This design was run with modified .lib files in place of the original ASAP7 PDK's. Gate delays, capacitances and power were changed (see the excerpt below), so these are not the results of the original ASAP7. The PDK's .lef, .gds and wire RC files are unchanged.

--- src/rtl/cmp_pair_queue.sv ---
// cmp_pair_queue: operand-staging FIFO in front of a combinational magnitude
// comparator. Operand pairs are queued, the head pair is presented to the
// comparator, and each pair is registered with its result into an output
// stage that uses a valid/ready handshake. Result codes: 00 equal, 01 a>b,
// 10 a<b, 11 illegal (captured result sets the sticky err flag).
module cmp_pair_queue #(
  parameter int WIDTH = 5,
  parameter int DEPTH = 4,
  parameter int CW    = 3
) (
  input  logic             clk,
  input  logic             rst_n,
  input  logic             in_valid,
  output logic             in_ready,
  input  logic [WIDTH-1:0] in_a,
  input  logic [WIDTH-1:0] in_b,
  output logic [WIDTH-1:0] cmp_a,
  output logic [WIDTH-1:0] cmp_b,
  input  logic [1:0]       cmp_r,
  output logic             out_valid,
  input  logic             out_ready,
  output logic [WIDTH-1:0] out_a,
  output logic [WIDTH-1:0] out_b,
  output logic [1:0]       out_r,
  output logic [CW-1:0]    count,
  output logic             err
);

  localparam int PW = (DEPTH > 2) ? $clog2(DEPTH) : 1;

  // Operand storage; deliberately not reset, only the pointers/count are.
  logic [WIDTH-1:0] mem_a_q [DEPTH];
  logic [WIDTH-1:0] mem_b_q [DEPTH];

  logic [PW-1:0]    wr_ptr_q, wr_ptr_d;
  logic [PW-1:0]    rd_ptr_q, rd_ptr_d;
  logic [CW-1:0]    count_q, count_d;
  logic             out_valid_q, out_valid_d;
  logic [WIDTH-1:0] out_a_q, out_a_d;
  logic [WIDTH-1:0] out_b_q, out_b_d;
  logic [1:0]       out_r_q, out_r_d;
  logic             err_q, err_d;

  logic full_s;
  logic push_s;
  logic pop_s;

  // Full is judged from the count, so pointer equality never has to
  // distinguish full from empty. No write-through when full.
  assign full_s = (count_q == CW'(DEPTH));
  assign push_s = in_valid && !full_s;
  assign pop_s  = (count_q != CW'(0)) && (!out_valid_q || out_ready);

  assign in_ready  = !full_s;
  assign cmp_a     = mem_a_q[rd_ptr_q];
  assign cmp_b     = mem_b_q[rd_ptr_q];
  assign out_valid = out_valid_q;
  assign out_a     = out_a_q;
  assign out_b     = out_b_q;
  assign out_r     = out_r_q;
  assign count     = count_q;
  assign err       = err_q;

  // Next-state logic for pointers, occupancy, output stage and sticky error.
  always_comb begin
    wr_ptr_d    = wr_ptr_q;
    rd_ptr_d    = rd_ptr_q;
    count_d     = count_q;
    out_valid_d = out_valid_q;
    out_a_d     = out_a_q;
    out_b_d     = out_b_q;
    out_r_d     = out_r_q;
    err_d       = err_q;

    if (push_s) begin
      wr_ptr_d = wr_ptr_q + PW'(1);
    end else begin
      wr_ptr_d = wr_ptr_q;
    end

    case ({push_s, pop_s})
      2'b10:   count_d = count_q + CW'(1);
      2'b01:   count_d = count_q - CW'(1);
      default: count_d = count_q;
    endcase

    if (pop_s) begin
      rd_ptr_d    = rd_ptr_q + PW'(1);
      out_valid_d = 1'b1;
      out_a_d     = cmp_a;
      out_b_d     = cmp_b;
      out_r_d     = cmp_r;
      if (cmp_r == 2'b11) begin
        err_d = 1'b1;
      end else begin
        err_d = err_q;
      end
    end else if (out_valid_q && out_ready) begin
      out_valid_d = 1'b0;
    end else begin
      out_valid_d = out_valid_q;
    end
  end

  // Control and output-stage registers with asynchronous reset.
  always_ff @(posedge clk or negedge rst_n) begin
    if (!rst_n) begin
      wr_ptr_q    <= PW'(0);
      rd_ptr_q    <= PW'(0);
      count_q     <= CW'(0);
      out_valid_q <= 1'b0;
      out_a_q     <= WIDTH'(0);
      out_b_q     <= WIDTH'(0);
      out_r_q     <= 2'b00;
      err_q       <= 1'b0;
    end else begin
      wr_ptr_q    <= wr_ptr_d;
      rd_ptr_q    <= rd_ptr_d;
      count_q     <= count_d;
      out_valid_q <= out_valid_d;
      out_a_q     <= out_a_d;
      out_b_q     <= out_b_d;
      out_r_q     <= out_r_d;
      err_q       <= err_d;
    end
  end

  // Operand storage write on an accepted push.
  always_ff @(posedge clk) begin
    if (push_s) begin
      mem_a_q[wr_ptr_q] <= in_a;
      mem_b_q[wr_ptr_q] <= in_b;
    end
  end

endmodule

--- config.mk ---
export PLATFORM = asap7
export DESIGN_NAME = cmp_pair_queue
export DESIGN_NICKNAME = d
export VERILOG_FILES = /design/src/rtl/cmp_pair_queue.sv
export SDC_FILE = /design/constraint.sdc
export NUM_CORES = 1
export LEC_CHECK = 0
export BUFFER_PORTS_ARGS = -buffer_cell BUFx2_ASAP7_75t_R
export CORE_MARGIN = 1.2
export CORE_UTILIZATION = 35
export CORNER = TC
export CTS_CLUSTER_DIAMETER = 15
export CTS_CLUSTER_SIZE = 20
export DETAILED_ROUTE_END_ITERATION = 12
export PLACE_DENSITY = 0.62
export RECOVER_POWER = 25
export SLEW_MARGIN = 20
export SYNTH_ARGS = -nofsm -noshare
export SYNTH_HDL_FRONTEND = slang
export SYNTH_SLANG_ARGS = --single-unit
export TC_NLDM_LIB_FILES = /design/modified/asap7sc7p5t_AO_RVT_TT_nldm_211120.lib /design/modified/asap7sc7p5t_INVBUF_RVT_TT_nldm_220122.lib /design/modified/asap7sc7p5t_OA_RVT_TT_nldm_211120.lib /design/modified/asap7sc7p5t_SIMPLE_RVT_TT_nldm_211120.lib /design/modified/asap7sc7p5t_SEQ_RVT_TT_nldm_220123.lib
--- constraint.sdc ---
# times in ps, capacitances in fF
create_clock -name clk -period 515 [get_ports clk]
set_input_delay 0 -clock clk [delete_from_list [all_inputs] [get_ports clk]]
set_output_delay 0 -clock clk [all_outputs]
set_load 3 [all_outputs]
--- asap7_excerpts/config.mk ---
# Excerpt of asap7/config.mk
# The design's config.mk overrides what is set with ?=.
export DONT_USE_CELLS          = *x1p*_ASAP7* *xp*_ASAP7*
export DONT_USE_CELLS          += SDF* ICG*
export MIN_ROUTING_LAYER       ?= M2
export MIN_CLK_ROUTING_LAYER   ?= M4
export MAX_ROUTING_LAYER       ?= M7
--- asap7_excerpts/tech.lef ---
# Excerpt of asap7/lef/asap7_tech_1x_201209.lef
LAYER M2
  TYPE ROUTING ;
  DIRECTION HORIZONTAL ;
  WIDTH 0.018 ;
  PITCH 0.045 0.036 ;
END M2
LAYER M3
  TYPE ROUTING ;
  DIRECTION VERTICAL ;
  PITCH 0.036 ;
  WIDTH 0.018 ;
END M3
LAYER M4
  TYPE ROUTING ;
  DIRECTION HORIZONTAL ;
  PITCH 0.048 ;
  WIDTH 0.024 ;
END M4
LAYER M5
  TYPE ROUTING ;
  DIRECTION VERTICAL ;
  PITCH 0.048 ;
  WIDTH 0.024 ;
END M5
LAYER M6
  TYPE ROUTING ;
  DIRECTION HORIZONTAL ;
  PITCH 0.064 ;
  WIDTH 0.032 ;
END M6
LAYER M7
  TYPE ROUTING ;
  DIRECTION VERTICAL ;
  PITCH 0.064 ;
  WIDTH 0.032 ;
  TYPE ROUTING ;
  DIRECTION VERTICAL ;
END M7
# Excerpt of asap7/lef/asap7sc7p5t_28_R_1x_220121a.lef
SITE asap7sc7p5t
  CLASS CORE ;
  SIZE 0.054 BY 0.270 ;
END asap7sc7p5t
--- asap7_excerpts/setRC.tcl ---
# Excerpt of asap7/setRC.tcl
# kohm/um and fF/um, for estimates until the routed wires are extracted.
set_layer_rc -layer M2 -resistance 4.62311E-02 -capacitance 1.84542E-01
set_layer_rc -layer M3 -resistance 3.63251E-02 -capacitance 1.53955E-01
set_layer_rc -layer M4 -resistance 2.03083E-02 -capacitance 1.89434E-01
set_layer_rc -layer M5 -resistance 1.93005E-02 -capacitance 1.71593E-01
set_layer_rc -layer M6 -resistance 1.18619E-02 -capacitance 1.76146E-01
set_layer_rc -layer M7 -resistance 1.25311E-02 -capacitance 1.47030E-01
set_wire_rc -signal -resistance 3.23151E-02 -capacitance 1.73323E-01
set_wire_rc -clock -resistance 5.13971E-02 -capacitance 1.44549E-01
--- asap7_excerpts/modified/cells.lib ---
/* modified .lib (not the original values) */
/* Excerpt of the modified library that the flow read. Cells: for some kinds of gate, the type with
   the most instances after synthesis of the first run. Some cells of the worst setup path after
   synthesis of the first run are included. Some of that path's arcs have their delay table, with
   only the index points near the path's slews and loads. Where several tables fit an arc's edges,
   the slowest sets its delay; tables that set no delay on this path are left out. Further tables
   are examples, with their first few index points only. Units and nominal conditions, the same in
   each file, are given once. Everything else is left out. */
/* /design/modified/asap7sc7p5t_AO_RVT_TT_nldm_211120.lib (modified) */
library (asap7sc7p5t_AO_RVT_TT_nldm_211120) {
  delay_model : table_lookup;
  capacitive_load_unit (1,ff);
  leakage_power_unit : "1pW";
  time_unit : "1ps";
  voltage_unit : "1V";
  nom_voltage : 0.7;
  lu_table_template (delay_template_7x7_x1) {
    variable_1 : input_net_transition;
    variable_2 : total_output_net_capacitance;
  }
  cell (AO21x1_ASAP7_75t_R) {
    area : 0.08748;
    leakage_power () {
      value : 76.4398;
    }
    pin (Y) {
      direction : output;
      function : "(A1 * A2) + (B)";
      max_capacitance : 46.08;
      timing () {
        related_pin : "A1";
        timing_sense : positive_unate;
        timing_type : combinational;
        cell_rise (delay_template_7x7_x1) {
          index_1 ("5, 10, 20");
          index_2 ("0.72, 1.44, 2.88");
          values ( \
            "22.3819, 26.7749, 34.7574", \
            "23.8691, 28.26, 36.2352", \
            "26.6009, 30.9964, 38.9879" \
          );
        }
      }
    }
    pin (A1) {
      direction : input;
      capacitance : 0.578266;
    }
    pin (A2) {
      direction : input;
      capacitance : 0.592821;
    }
    pin (B) {
      direction : input;
      capacitance : 0.593566;
    }
  }
}
/* /design/modified/asap7sc7p5t_INVBUF_RVT_TT_nldm_220122.lib (modified) */
library (asap7sc7p5t_INVBUF_RVT_TT_nldm_211120) {
  lu_table_template (delay_template_7x7_x1) {
    variable_1 : input_net_transition;
    variable_2 : total_output_net_capacitance;
  }
  cell (BUFx4f_ASAP7_75t_R) {
    area : 0.11664;
    leakage_power () {
      value : 158.254;
    }
    pin (Y) {
      direction : output;
      function : "A";
      max_capacitance : 184.32;
      timing () {
        related_pin : "A";
        timing_sense : positive_unate;
        timing_type : combinational;
        cell_fall (delay_template_7x7_x1) {
          index_1 ("10, 20, 40, 80");
          index_2 ("5.76, 11.52, 23.04");
          values ( \
            "26.7589, 33.0236, 44.6533", \
            "31.129, 37.3782, 48.9515", \
            "38.7398, 45.1073, 56.7725", \
            "49.2115, 55.772, 67.5689" \
          );
        }
      }
    }
    pin (A) {
      direction : input;
      capacitance : 0.853561;
    }
  }
  cell (INVx1_ASAP7_75t_R) {
    area : 0.04374;
    leakage_power () {
      value : 57.2979;
    }
    pin (Y) {
      direction : output;
      function : "!A";
      max_capacitance : 46.08;
      timing () {
        related_pin : "A";
        timing_sense : negative_unate;
        timing_type : combinational;
        cell_rise (delay_template_7x7_x1) {
          index_1 ("5, 10, 20");
          index_2 ("0.72, 1.44, 2.88");
          values ( \
            "8.9793, 12.7936, 20.2481", \
            "11.3092, 15.1007, 22.5068", \
            "15.0712, 19.8492, 27.514" \
          );
        }
      }
    }
    pin (A) {
      direction : input;
      capacitance : 0.607529;
    }
  }
}
/* /design/modified/asap7sc7p5t_OA_RVT_TT_nldm_211120.lib (modified) */
library (asap7sc7p5t_OA_RVT_TT_nldm_211120) {
  lu_table_template (delay_template_7x7_x1) {
    variable_1 : input_net_transition;
    variable_2 : total_output_net_capacitance;
  }
  power_lut_template (power_template_7x7_x1) {
    variable_1 : input_transition_time;
    variable_2 : total_output_net_capacitance;
  }
  cell (OA21x2_ASAP7_75t_R) {
    area : 0.10206;
    leakage_power () {
      value : 190.27;
    }
    pin (Y) {
      direction : output;
      function : "(A1 * B) + (A2 * B)";
      max_capacitance : 92.16;
      timing () {
        related_pin : "B";
        timing_sense : positive_unate;
        timing_type : combinational;
        when : "(A1 * !A2)";
        cell_rise (delay_template_7x7_x1) {
          index_1 ("20, 40, 80");
          index_2 ("1.44, 2.88");
          values ( \
            "35.3254, 40.4635", \
            "41.0133, 46.2139", \
            "49.5498, 54.8919" \
          );
        }
      }
      internal_power () {
        related_pin : "B";
        when : "(!A1 * A2)";
        rise_power (power_template_7x7_x1) {
          index_1 ("5, 10");
          index_2 ("1.44, 2.88");
          values ( \
            "0.0978302, 0.102558", \
            "0.0957446, 0.10033" \
          );
        }
      }
    }
    pin (A1) {
      direction : input;
      capacitance : 0.587965;
    }
    pin (A2) {
      direction : input;
      capacitance : 0.619984;
    }
    pin (B) {
      direction : input;
      capacitance : 0.607013;
    }
  }
}
/* /design/modified/asap7sc7p5t_SIMPLE_RVT_TT_nldm_211120.lib (modified) */
library (asap7sc7p5t_SIMPLE_RVT_TT_nldm_211120) {
  lu_table_template (delay_template_7x7_x1) {
    variable_1 : input_net_transition;
    variable_2 : total_output_net_capacitance;
  }
  power_lut_template (power_template_7x7_x1) {
    variable_1 : input_transition_time;
    variable_2 : total_output_net_capacitance;
  }
  cell (AND3x1_ASAP7_75t_R) {
    area : 0.08748;
    leakage_power () {
      value : 65.494;
    }
    pin (Y) {
      direction : output;
      function : "(A * B * C)";
      max_capacitance : 46.08;
      timing () {
        related_pin : "C";
        timing_sense : positive_unate;
        timing_type : combinational;
        cell_fall (delay_template_7x7_x1) {
          index_1 ("5, 10, 20, 40");
          index_2 ("0.72, 1.44, 2.88");
          values ( \
            "15.0695, 17.7435, 22.6077", \
            "16.8892, 19.5538, 24.4321", \
            "20.2872, 22.9439, 27.8338", \
            "25.7178, 28.4871, 33.5017" \
          );
        }
      }
    }
    pin (A) {
      direction : input;
      capacitance : 0.542575;
    }
    pin (B) {
      direction : input;
      capacitance : 0.508774;
    }
    pin (C) {
      direction : input;
      capacitance : 0.508107;
    }
  }
  cell (NAND2x1_ASAP7_75t_R) {
    area : 0.08748;
    leakage_power () {
      value : 60.2154;
    }
    pin (Y) {
      direction : output;
      function : "(!A) + (!B)";
      max_capacitance : 46.08;
      timing () {
        related_pin : "B";
        timing_sense : negative_unate;
        timing_type : combinational;
        cell_rise (delay_template_7x7_x1) {
          index_1 ("10, 20");
          index_2 ("0.72, 1.44, 2.88");
          values ( \
            "12.8041, 16.5924, 23.9933", \
            "16.7686, 21.1427, 28.5409" \
          );
        }
      }
      internal_power () {
        related_pin : "B";
        rise_power (power_template_7x7_x1) {
          index_1 ("5, 10, 20");
          index_2 ("0.72, 1.44, 2.88");
          values ( \
            "0.170628, 0.177415, 0.182912", \
            "0.163915, 0.169233, 0.175384", \
            "0.157274, 0.161321, 0.16745" \
          );
        }
      }
    }
    pin (A) {
      direction : input;
      capacitance : 0.742637;
    }
    pin (B) {
      direction : input;
      capacitance : 0.742748;
    }
  }
  cell (NOR2x1_ASAP7_75t_R) {
    area : 0.08748;
    leakage_power () {
      value : 91.0897;
    }
    pin (Y) {
      direction : output;
      function : "(!A * !B)";
      max_capacitance : 46.08;
      timing () {
        related_pin : "A";
        timing_sense : negative_unate;
        timing_type : combinational;
        cell_rise (delay_template_7x7_x1) {
          index_1 ("5, 10");
          index_2 ("0.72, 1.44");
          values ( \
            "8.26157, 10.759", \
            "9.60001, 12.1172" \
          );
        }
      }
    }
    pin (A) {
      direction : input;
      capacitance : 0.811102;
    }
    pin (B) {
      direction : input;
      capacitance : 0.823916;
    }
  }
  cell (OR2x2_ASAP7_75t_R) {
    area : 0.08748;
    leakage_power () {
      value : 88.6097;
    }
    pin (Y) {
      direction : output;
      function : "(A) + (B)";
      max_capacitance : 92.16;
      timing () {
        related_pin : "B";
        timing_sense : positive_unate;
        timing_type : combinational;
        cell_fall (delay_template_7x7_x1) {
          index_1 ("10, 20");
          index_2 ("1.44, 2.88, 5.76");
          values ( \
            "26.0266, 29.7243, 35.8743", \
            "29.5074, 33.2058, 39.3609" \
          );
        }
      }
    }
    pin (A) {
      direction : input;
      capacitance : 0.445911;
    }
    pin (B) {
      direction : input;
      capacitance : 0.458272;
    }
  }
  cell (TIEHIx1_ASAP7_75t_R) {
    area : 0.04374;
    leakage_power () {
      value : 0.613783;
    }
    pin (H) {
      direction : output;
      function : "1";
    }
  }
  cell (XNOR2x2_ASAP7_75t_R) {
    area : 0.16038;
    leakage_power () {
      value : 193.96;
    }
    pin (Y) {
      direction : output;
      function : "(A * B) + (!A * !B)";
      max_capacitance : 92.16;
      timing () {
        related_pin : "A";
        timing_sense : positive_unate;
        timing_type : combinational;
        when : "B";
        cell_rise (delay_template_7x7_x1) {
          index_1 ("5, 10");
          index_2 ("1.44, 2.88");
          values ( \
            "18.0987, 21.1532", \
            "19.053, 22.107" \
          );
        }
      }
    }
    pin (A) {
      direction : input;
      capacitance : 1.0991;
    }
    pin (B) {
      direction : input;
      capacitance : 1.06259;
    }
  }
}
/* /design/modified/asap7sc7p5t_SEQ_RVT_TT_nldm_220123.lib (modified) */
library (asap7sc7p5t_SEQ_RVT_TT_nldm_220123) {
  lu_table_template (delay_template_7x7) {
    variable_1 : input_net_transition;
    variable_2 : total_output_net_capacitance;
  }
  power_lut_template (passive_power_template_7x1) {
    variable_1 : input_transition_time;
  }
  cell (DFFASRHQNx1_ASAP7_75t_R) {
    area : 0.37908;
    pin (QN) {
      direction : output;
      function : "IQN";
      max_capacitance : 46.08;
      timing () {
        related_pin : "CLK";
        timing_sense : non_unate;
        timing_type : rising_edge;
        cell_fall (delay_template_7x7) {
          index_1 ("5, 10, 20");
          index_2 ("0.72, 1.44");
          values ( \
            "51.27, 56.9703", \
            "52.9472, 58.6607", \
            "56.2375, 61.9526" \
          );
        }
      }
    }
    pin (CLK) {
      direction : input;
      capacitance : 0.361061;
    }
    pin (D) {
      direction : input;
      capacitance : 0.43811;
    }
    pin (RESETN) {
      direction : input;
      capacitance : 0.577036;
    }
    pin (SETN) {
      direction : input;
      capacitance : 0.841971;
    }
    ff (IQN,IQNN) {
      clear : "!SETN";
      clocked_on : "CLK";
      next_state : "!D";
      preset : "!RESETN";
    }
  }
  cell (DFFHQNx1_ASAP7_75t_R) {
    area : 0.2916;
    leakage_power () {
      value : 179.195;
    }
    pin (QN) {
      direction : output;
      function : "IQN";
      max_capacitance : 46.08;
    }
    pin (CLK) {
      direction : input;
      capacitance : 0.370294;
      internal_power () {
        when : "(!D * !QN)";
        fall_power (passive_power_template_7x1) {
          index_1 ("5, 10, 20");
          values ( \
            "0.45907, 0.456324, 0.451605" \
          );
        }
      }
    }
    pin (D) {
      direction : input;
      capacitance : 0.435881;
    }
    ff (IQN,IQNN) {
      clocked_on : "CLK";
      next_state : "!D";
    }
  }
}
# results with the modified .lib
== Use of the excerpt's cells after synthesis of the first run ==
{| class="wikitable"
|+ Cells by type
! cell !! count !! area of all instances (um^2)
|-
| NAND2x1 || 66 || 5.774
|-
| OA21x2 || 57 || 5.817
|-
| DFFHQNx1 || 40 || 11.664
|-
| INVx1 || 38 || 1.662
|-
| DFFASRHQNx1 || 21 || 7.961
|-
| AND3x1 || 15 || 1.312
|-
| AO21x1 || 13 || 1.137
|-
| BUFx4f || 6 || 0.700
|-
| XNOR2x2 || 3 || 0.481
|-
| NOR2x1 || 3 || 0.262
|-
| OR2x2 || 3 || 0.262
|-
| TIEHIx1 || 1 || 0.044
|-
| types not in the excerpt (19) || 53 || 5.905
|-
| total || 319 || 42.982
|}

== Cell delays on the worst setup path before layout of the first run ==
Ideal clock, no wire load.

* Kind: register to register
* Clock arrival at the launching flip-flop: 0.0 ps

{| class="wikitable"
|+ Arc by arc
! cell !! timing arc !! edges !! slew at the input (ps) !! load (fF) !! cell delay (ps)
|-
| DFFASRHQNx1 || CLK -> QN || rise -> fall || 0.0 || 0.85 || 50.6
|-
| BUFx4f || A -> Y || fall -> fall || 22.0 || 5.92 || 32.0
|-
| AND3x1 || C -> Y || fall -> fall || 17.7 || 0.96 || 20.4
|-
| OR2x2 || B -> Y || fall -> fall || 10.6 || 0.85 || 24.7
|-
| BUFx4f || A -> Y || fall -> fall || 10.6 || 6.91 || 28.2
|-
| BUFx4f || A -> Y || fall -> fall || 19.4 || 6.81 || 32.0
|-
| NAND2x1 || B -> Y || fall -> rise || 19.4 || 0.61 || 15.8
|-
| OA21x2 || B -> Y || rise -> rise || 20.8 || 0.44 || 32.0
|}

* Data arrival time: 235.9 ps
* Required time: 494.8 ps
* Slack: 258.9 ps

# results with the modified .lib
==> summary.md, run 1 <==
| Metric | Value |
|---|---|
| Status | `finished clean` |
| Seq/Total Area, Yosys | `around 46%` |
| Synth top cells by count | `NAND2x1, OA21x2, DFFHQNx1` |
| CP peak stage delay | `slightly below 70 ps` |
| Num ports | `44` |
| CP Depth | `5` |
| Arr. time, crit path | `359 ps` |
| Worst-Margin Slew | `between 200 and 250 ps` |
| P per Cell Area | `roughly 13000 nW/um^2` |
| Clock transition at path regs | `23 ps` |
| Clk sinks | `around 60` |
| Hold crit path type | `in2reg` |
| Crit path cell chain | `BUFx3 -> NAND2x1 -> OA211x2 -> AO21x2 -> BUFx2` |
| Core ar. | `119 sq um` |
| Worst Setup Start Kind | `flop` |
| Adder-Cell Fraction of Synth Area | `0%` |
| Library cells used by synthesis | `31` |
| Vias per cell | `around 5.9` |
| First-pass GRT wire length | `1190 um` |
| Vias | `2888` |
| CTS max path bufs | `2` |
| Top Family by Delay on Critical Path | `buffers and inverters` |
| WL M4 | `between 50 and 60 um` |
| Share of cells above drive strength 1 | `45.0%` |
| Die width | `between 10 and 15 um` |
| Num CTS Buffers | `9` |
| I/O Buffers | `between 40 and 50` |
| Hold Vio Cnt, Final | `0` |
| Drt drc | `0` |
| Global routing usage on M2 | `12.0%` |
| Peak supply drop | `4.20 mV` |
| Primary FF master, synth | `DFFHQNx1` |
| Busiest metal layer after global routing | `M2` |
| WHS | `5.22 ps` |
| Max FO, Critical Path | `42` |
| Setup TNS | `0 ps` |
| Crit Reg-Reg Endpoint | `mem_b_q[1][0]$_DFFE_PP_` |
| Iteration-0 DRC Markers | `56` |
| RSZ-0062 raised after global routing | `no` |
| WP data required | `515 ps` |
| Clock Tree Root | `BUFx4` |
| Cell Rows | `40` |
| Simple-gate area share of the yosys netlist | `19.6%` |
| FF+latch count, synth | `61` |
| M3 WL | `approximately 310 um` |
| Reg2reg start | `count[1]$_DFFE_PN0P_` |
| Layout net count | `422` |
| Static leakage | `30.0 nW` |
| Mapped cell area | `~43 sq um` |
| Critical Path End Type | `output port` |
| Post-route setup slack | `156 ps` |
| MaxCap Viol Count | `0` |
| Number of global-route vias before repair | `2644` |
| Die Ht | `13.5 um` |
| DP HPWL | `506 um` |
| Area contributors post-synth | `DFFHQNx1, DFFASRHQNx1, OA21x2` |
| Synthesized instance count | `319` |
| Tot GR Track Use | `5.02%` |
| Synth-to-Final Area Change | `19.0%` |
| Post-route insts no fill | `491` |
| # setup viols final | `0` |
| Top cell type by total area after synthesis | `DFFHQNx1` |
| Final wirelength | `727 um` |
| Period minus WS final | `between 300 and 400 ps` |
| Rel. slew slack | `between 30% and 40%` |
| Area share of the largest cell type after synthesis | `27.1%` |
| Ys async rst share | `34.4%` |
| CP Class | `reg2out` |
| CTS H-tree depth | `3` |
| Tcrit/Tclk final | `~70%` |
| Worst Setup SP | `rd_ptr_q[0]$_DFFE_PN0P_` |
| Fmax achieved | `2.78 GHz` |
| Worst Path Buf+Inv | `2` |
| Wire per inst | `1.48 um` |
| Initial Util | `36.1%` |
| Worst-skew pair later-pin latency | `71 ps` |
| M4 usage | `1.86%` |
| Mean area per synthesized cell | `roughly 0.13 sq um` |
| M3 Track Usage GR | `under 10%` |
| YS warnings | `1` |
| Fill count | `622` |
| Fin. max-slew vios | `0` |
| XOR/XNOR Fraction of Synth Area | `under 10%` |
| Wl on M2 | `324 um` |
| Count leader, synth | `NAND2x1` |
| Crit path to | `cmp_b[1]` |
| CP max stage cell | `BUFx3` |
| Antenna-violating nets left | `0` |
| Post-cts sizing count | `0` |
| Setup bufs post-CTS | `0` |
| Worst r2r path cells | `4` |
| Largest family of logic cells by synthesized area | `compound AO/OA/AOI/OAI gates` |
| First drt pass iteration count | `4` |
| Gpl congestion | `0.550` |
| Placed Cells | `443` |
| Post-synthesis compound-gate area fraction | `between 20% and 30%` |
| Largest net degree at the start of global routing | `43` |
| Reg2reg setup slack | `187 ps` |
| N_diodes | `0` |
| Die area | `182 sq um` |
| Fin Clk Skew | `~3.6 ps` |
| Pre-CTS setup slack | `203 ps` |
| GR Overflow Total | `0` |
| CTS tree | `done` |
-- metal layers --
layer / part of all wire, % / vias to the layer above
M1: - / 1188
M2: 45 / 1535
M3: 43 / 135
M4: 8.1 / 30
M5: 3.9 / 0
M6: 0 / 0
M7: 0 / -
-- stage by stage --
stage | instance area [sq um] | total power [W] | util [%]
floorplan | 43.9 | 0.000550 | -
global placement | 47.2 | 0.000592 | 39.7
detailed placement | 47.2 | 0.000594 | 39.7
CTS | 51.2 | 0.000678 | 43.0
global route | 51.1 | 0.000704 | 43.0
finish | 51.1 | 0.000671 | 43.0
-- worst reg2reg max path, stage by stage (launching register included) --
cell and delay (ps):
DFFASRHQNx1 83, NAND2x1 41, OA211x2 82, NAND2x1 65, AO21x1 45
-- worst min path at each step --
stage / endpoint / startpoint / depth (start not counted)
after floorplan: count[0]$_DFFE_PN0P_ / rst_n / 0
final: out_r[1]$_DFFE_PN0P_ / cmp_r[1] / 4
after CTS: out_valid$_DFFE_PN0P_ / out_ready / 4
after global placement: count[1]$_DFFE_PN0P_ / rst_n / 1
after detailed placement: count[1]$_DFFE_PN0P_ / rst_n / 1
after global routing: out_r[1]$_DFFE_PN0P_ / cmp_r[1] / 4
-- layout by cell type, fill, tap and decap left out --
cell type    Yosys  layout
AND2x2           2       2
AND3x1          15      15
AO211x2          2       2
AO21x1          13      13
AO21x2          10      10
AO32x1           1       1
BUFx10           0       1
BUFx2            5      75
BUFx3            5       1
BUFx4            0       9
BUFx8            1       1
DFFASRHQNx1     21      21
DFFHQNx1        40      40
INVx1           38      38
INVx2            2       3
INVx3            1       4
INVx4            0       1
NAND2x1         66      67
NOR2x1           3       3
OA211x2         12      12
OA21x2          57      57
OAI21x1          2       2
OR2x2            3       3
OR3x1            2       2
OR4x1            2       2
OR5x1            1       1
TIEHIx1          1      21
XNOR2x2          3       3
XOR2x2           1       1
-- sequential cells by signal (all words and copies together) (netlist names) --
signal / flops
out_r: 2
err: 1
mem_b_q: 20
out_valid: 1
mem_a_q: 20
out_b: 5
count: 3
out_a: 5
rd_ptr_q: 2
wr_ptr_q: 2
-- area by class of cell --
| cell class | count | area, sq um | area share, % |
|---|---|---|---|
| inverters | 41 | 1.85 | 3.62 |
| tie cells | 21 | 0.919 | 1.80 |
| clock inverters | 5 | 0.365 | 0.713 |
| multi-input cells | 196 | 19.2 | 37.5 |
| well taps | 80 | 2.33 | 4.56 |
| repair buffers | 76 | 5.55 | 10.9 |
| clock buffers | 11 | 1.30 | 2.54 |
| flip-flops and latches | 61 | 19.6 | 38.4 |
-- power breakdown --
| part | internal (W) | switching (W) |
|---|---|---|
| Sequential | 0.000205 | 0.0000453 |
| Clock | 0.0000372 | 0.0000447 |
| Combinational | 0.000147 | 0.000192 |
| Total | 0.000389 | 0.000282 |
-- repair_timing --
item	in CTS	in global routing
endpoints found under the hold margin	67	0
setup endpoints to repair	0	0
hold buffers	32	0
-- cell families after synthesis --
logic type	Yosys count
AO/OA/AOI/OAI	97
AND/OR/NAND/NOR	95
flip-flops	61
buffers and inverters	61
XOR/XNOR	4
other	1
Power figures use the tool's default switching activity.
==> run 2: changes to the inputs <==
--- a/config.mk
+++ b/config.mk
@@ -12,7 +12,7 @@
 export CTS_CLUSTER_DIAMETER = 15
 export CTS_CLUSTER_SIZE = 20
 export DETAILED_ROUTE_END_ITERATION = 12
-export PLACE_DENSITY = 0.62
+export PLACE_DENSITY = 0.64
 export RECOVER_POWER = 25
 export SLEW_MARGIN = 20
 export SYNTH_ARGS = -nofsm -noshare
==> constraint.sdc (replaced) <==
# times in ps, capacitances in fF
create_clock -name clk -period 294 [get_ports clk]
set_input_delay 0 -clock clk [delete_from_list [all_inputs] [get_ports clk]]
set_output_delay 0 -clock clk [all_outputs]
set_load 3 [all_outputs]
# results with the modified .lib
==> run 2 against run 1 <==
Utilization up 1.5 points. First-iteration DRC count is 61% higher. Die area unchanged. The run now ends with negative setup slack unresolved. Clock power grew 83%. Highest routed layer unchanged.
==> summary.md, run 2 (synthesized netlist as in run 1, its figures left out) <==
| Metric | Value |
|---|---|
| Arr. time, crit path | `318 ps` |
| Final wirelength | `794 um` |
| Worst-skew pair later-pin latency | `about 70 ps` |
| First drt pass iteration count | `4` |
| N_diodes | `0` |
| Fmax achieved | `roughly 3.1 GHz` |
| Non-Filler Cell Area, Final | `53.0 sq um` |
| CP max stage cell | `DFFASRHQNx1` |
| Dpl cell area | `48.0 sq um` |
| Die width | `13.5 um` |
| Num CTS Buffers | `9` |
| WP data required | `294 ps` |
| First-pass GRT wire length | `1290 um` |
| Tot GR Track Use | `5.46%` |
| Layout net count | `431` |
| Critical Path Most Common Cell | `BUFx6f` |
| Max FO, Critical Path | `21` |
| Die area | `182 sq um` |
| GR Overflow Total | `0` |
| Crit path cell chain | `BUFx6f -> NAND2x1 -> OA211x2 -> AO21x2 -> BUFx6f` |
| Gpl congestion | `0.572` |
| CTS max path bufs | `2` |
| Reg2reg start | `count[0]$_DFFE_PN0P_` |
| Core ar. | `119 sq um` |
| Fin. max-slew vios | `0` |
| WHS | `approximately 7.6 ps` |
| MaxCap Viol Count | `0` |
| Largest net degree at the start of global routing | `28` |
| Critical Path End Type | `output port` |
| # setup viols final | `10` |
| Register area | `19.6 sq um` |
| Cell Rows | `40` |
| Tcrit/Tclk final | `108%` |
| Drt drc | `0` |
| RSZ-0062 raised after global routing | `yes` |
| Worst hold path startpoint | `cmp_r[1]` |
| Number of global-route vias before repair | `~2800` |
| Iteration-0 DRC Markers | `90` |
| Pre-CTS setup slack | `17.3 ps` |
| Peak supply drop | `between 8 and 9 mV` |
| Clock transition at path regs | `22 ps` |
| Commonest cells after routing, fill and taps aside | `NAND2x1, BUFx2, OA21x2, DFFHQNx1, INVx1` |
| Num ports | `44` |
| Fill count | `628` |
| Hold Vio Cnt, Final | `0` |
| Layout Utilization | `44.5%` |
| CTS H-tree depth | `3` |
| Antenna-violating nets left | `0` |
| Rel. slew slack | `between 60% and 70%` |
| Failing checks | `negative setup slack` |
| Worst-Margin Slew | `126 ps` |
| Vias | `2965` |
| Die Ht | `13.5 um` |
| Clock Tree Root | `BUFx4` |
| DP HPWL | `548 um` |
| Worst Setup SP | `rd_ptr_q[0]$_DFFE_PN0P_` |
| Post-route setup slack | `-24.3 ps` |
| Initial Util | `36.1%` |
| Hold crit path type | `in2reg` |
| Multi-input gate area | `19.3 sq um` |
| CP Class | `reg2out` |
| Fin Clk Skew | `3.86 ps` |
| CTS tree | `done` |
| Share of cells above drive strength 1 | `46.2%` |
| CP peak stage delay | `65 ps` |
| Wire per inst | `1.59 um` |
| Vias per cell | `5.93` |
| Period minus WS final | `~320 ps` |
| Static leakage | `31.6 nW` |
| Top flop regs | `mem_a_q: 20 flops, mem_b_q: 20 flops` |
| I/O Buffers | `43` |
| P per Cell Area | `about 24000 nW/um^2` |
| Clk sinks | `61` |
| Synth-to-Final Area Change | `23.2%` |
| Status | `finished with violations` |
| Worst Setup Start Kind | `flop` |
## run 2: cell type report
type                            count  area share [%]
Multi-Input combinational cell    196            36.4
Tie cell                           21            1.73
Sequential cell                    61            37.0
Clock inverter                      3           0.358
Inverter                           41            3.44
Tap cell                           80            4.40
Clock buffer                       13            2.97
Timing Repair Buffer               85            13.7
## run 2: metrics by stage
stage	TNS (ps)	cells	total power, W
after floorplan	0	339	0.000963
after global placement	0	451	0.00106
after detailed placement	0	451	0.00106
after CTS	-179	500	0.00127
after global routing	-290	500	0.00132
final	-175	500	0.00125
## run 2: power breakdown
group,total (W),leakage [nW],switching [W],internal [W]
logic,0.000673,20.1,0.000363,0.000311
registers,0.000431,10.1,0.0000719,0.000359
clock network,0.000150,1.36,0.0000749,0.0000753
total,0.00125,31.6,0.000509,0.000745
## run 2: worst max-delay path: cells and delay by family (launching register included)
family / cells / cell delay, ps
DFF: 1 / 65
AOI/OAI and AO/OA: 2 / 95
buffers and inverters: 2 / 63
and+or+nand+nor: 1 / 17
## run 2: final timing paths
kind	end	slack, ps	depth (start not counted)
worst max-delay path	cmp_a[4]	-24	5
worst min register to register	mem_b_q[2][3]$_DFFE_PP_	74	2
worst min-delay path	out_r[1]$_DFFE_PN0P_	8	4
worst max register to register	mem_a_q[3][3]$_DFFE_PP_	16	4
min in group asynchronous	count[0]$_DFFE_PN0P_	15	5
max in group asynchronous	out_a[2]$_DFFE_PN0P_	250	5
## run 2: per-layer routing
metal	wire length, um	GRT usage (%)	part of all wire [%]
M7	0	0	0
M6	0	0	0
M5	29	2.12	3.7
M4	74	2.06	9.3
M3	344	9.91	43
M2	346	12.8	44
## run 2: timing repair
action / in CTS / in global routing
resized for setup: 20 / 0
hold endpoints to repair: 67 / 0
endpoints found under the setup margin: 10 / 10
setup buffers: 1 / 0
hold buffers: 32 / 0
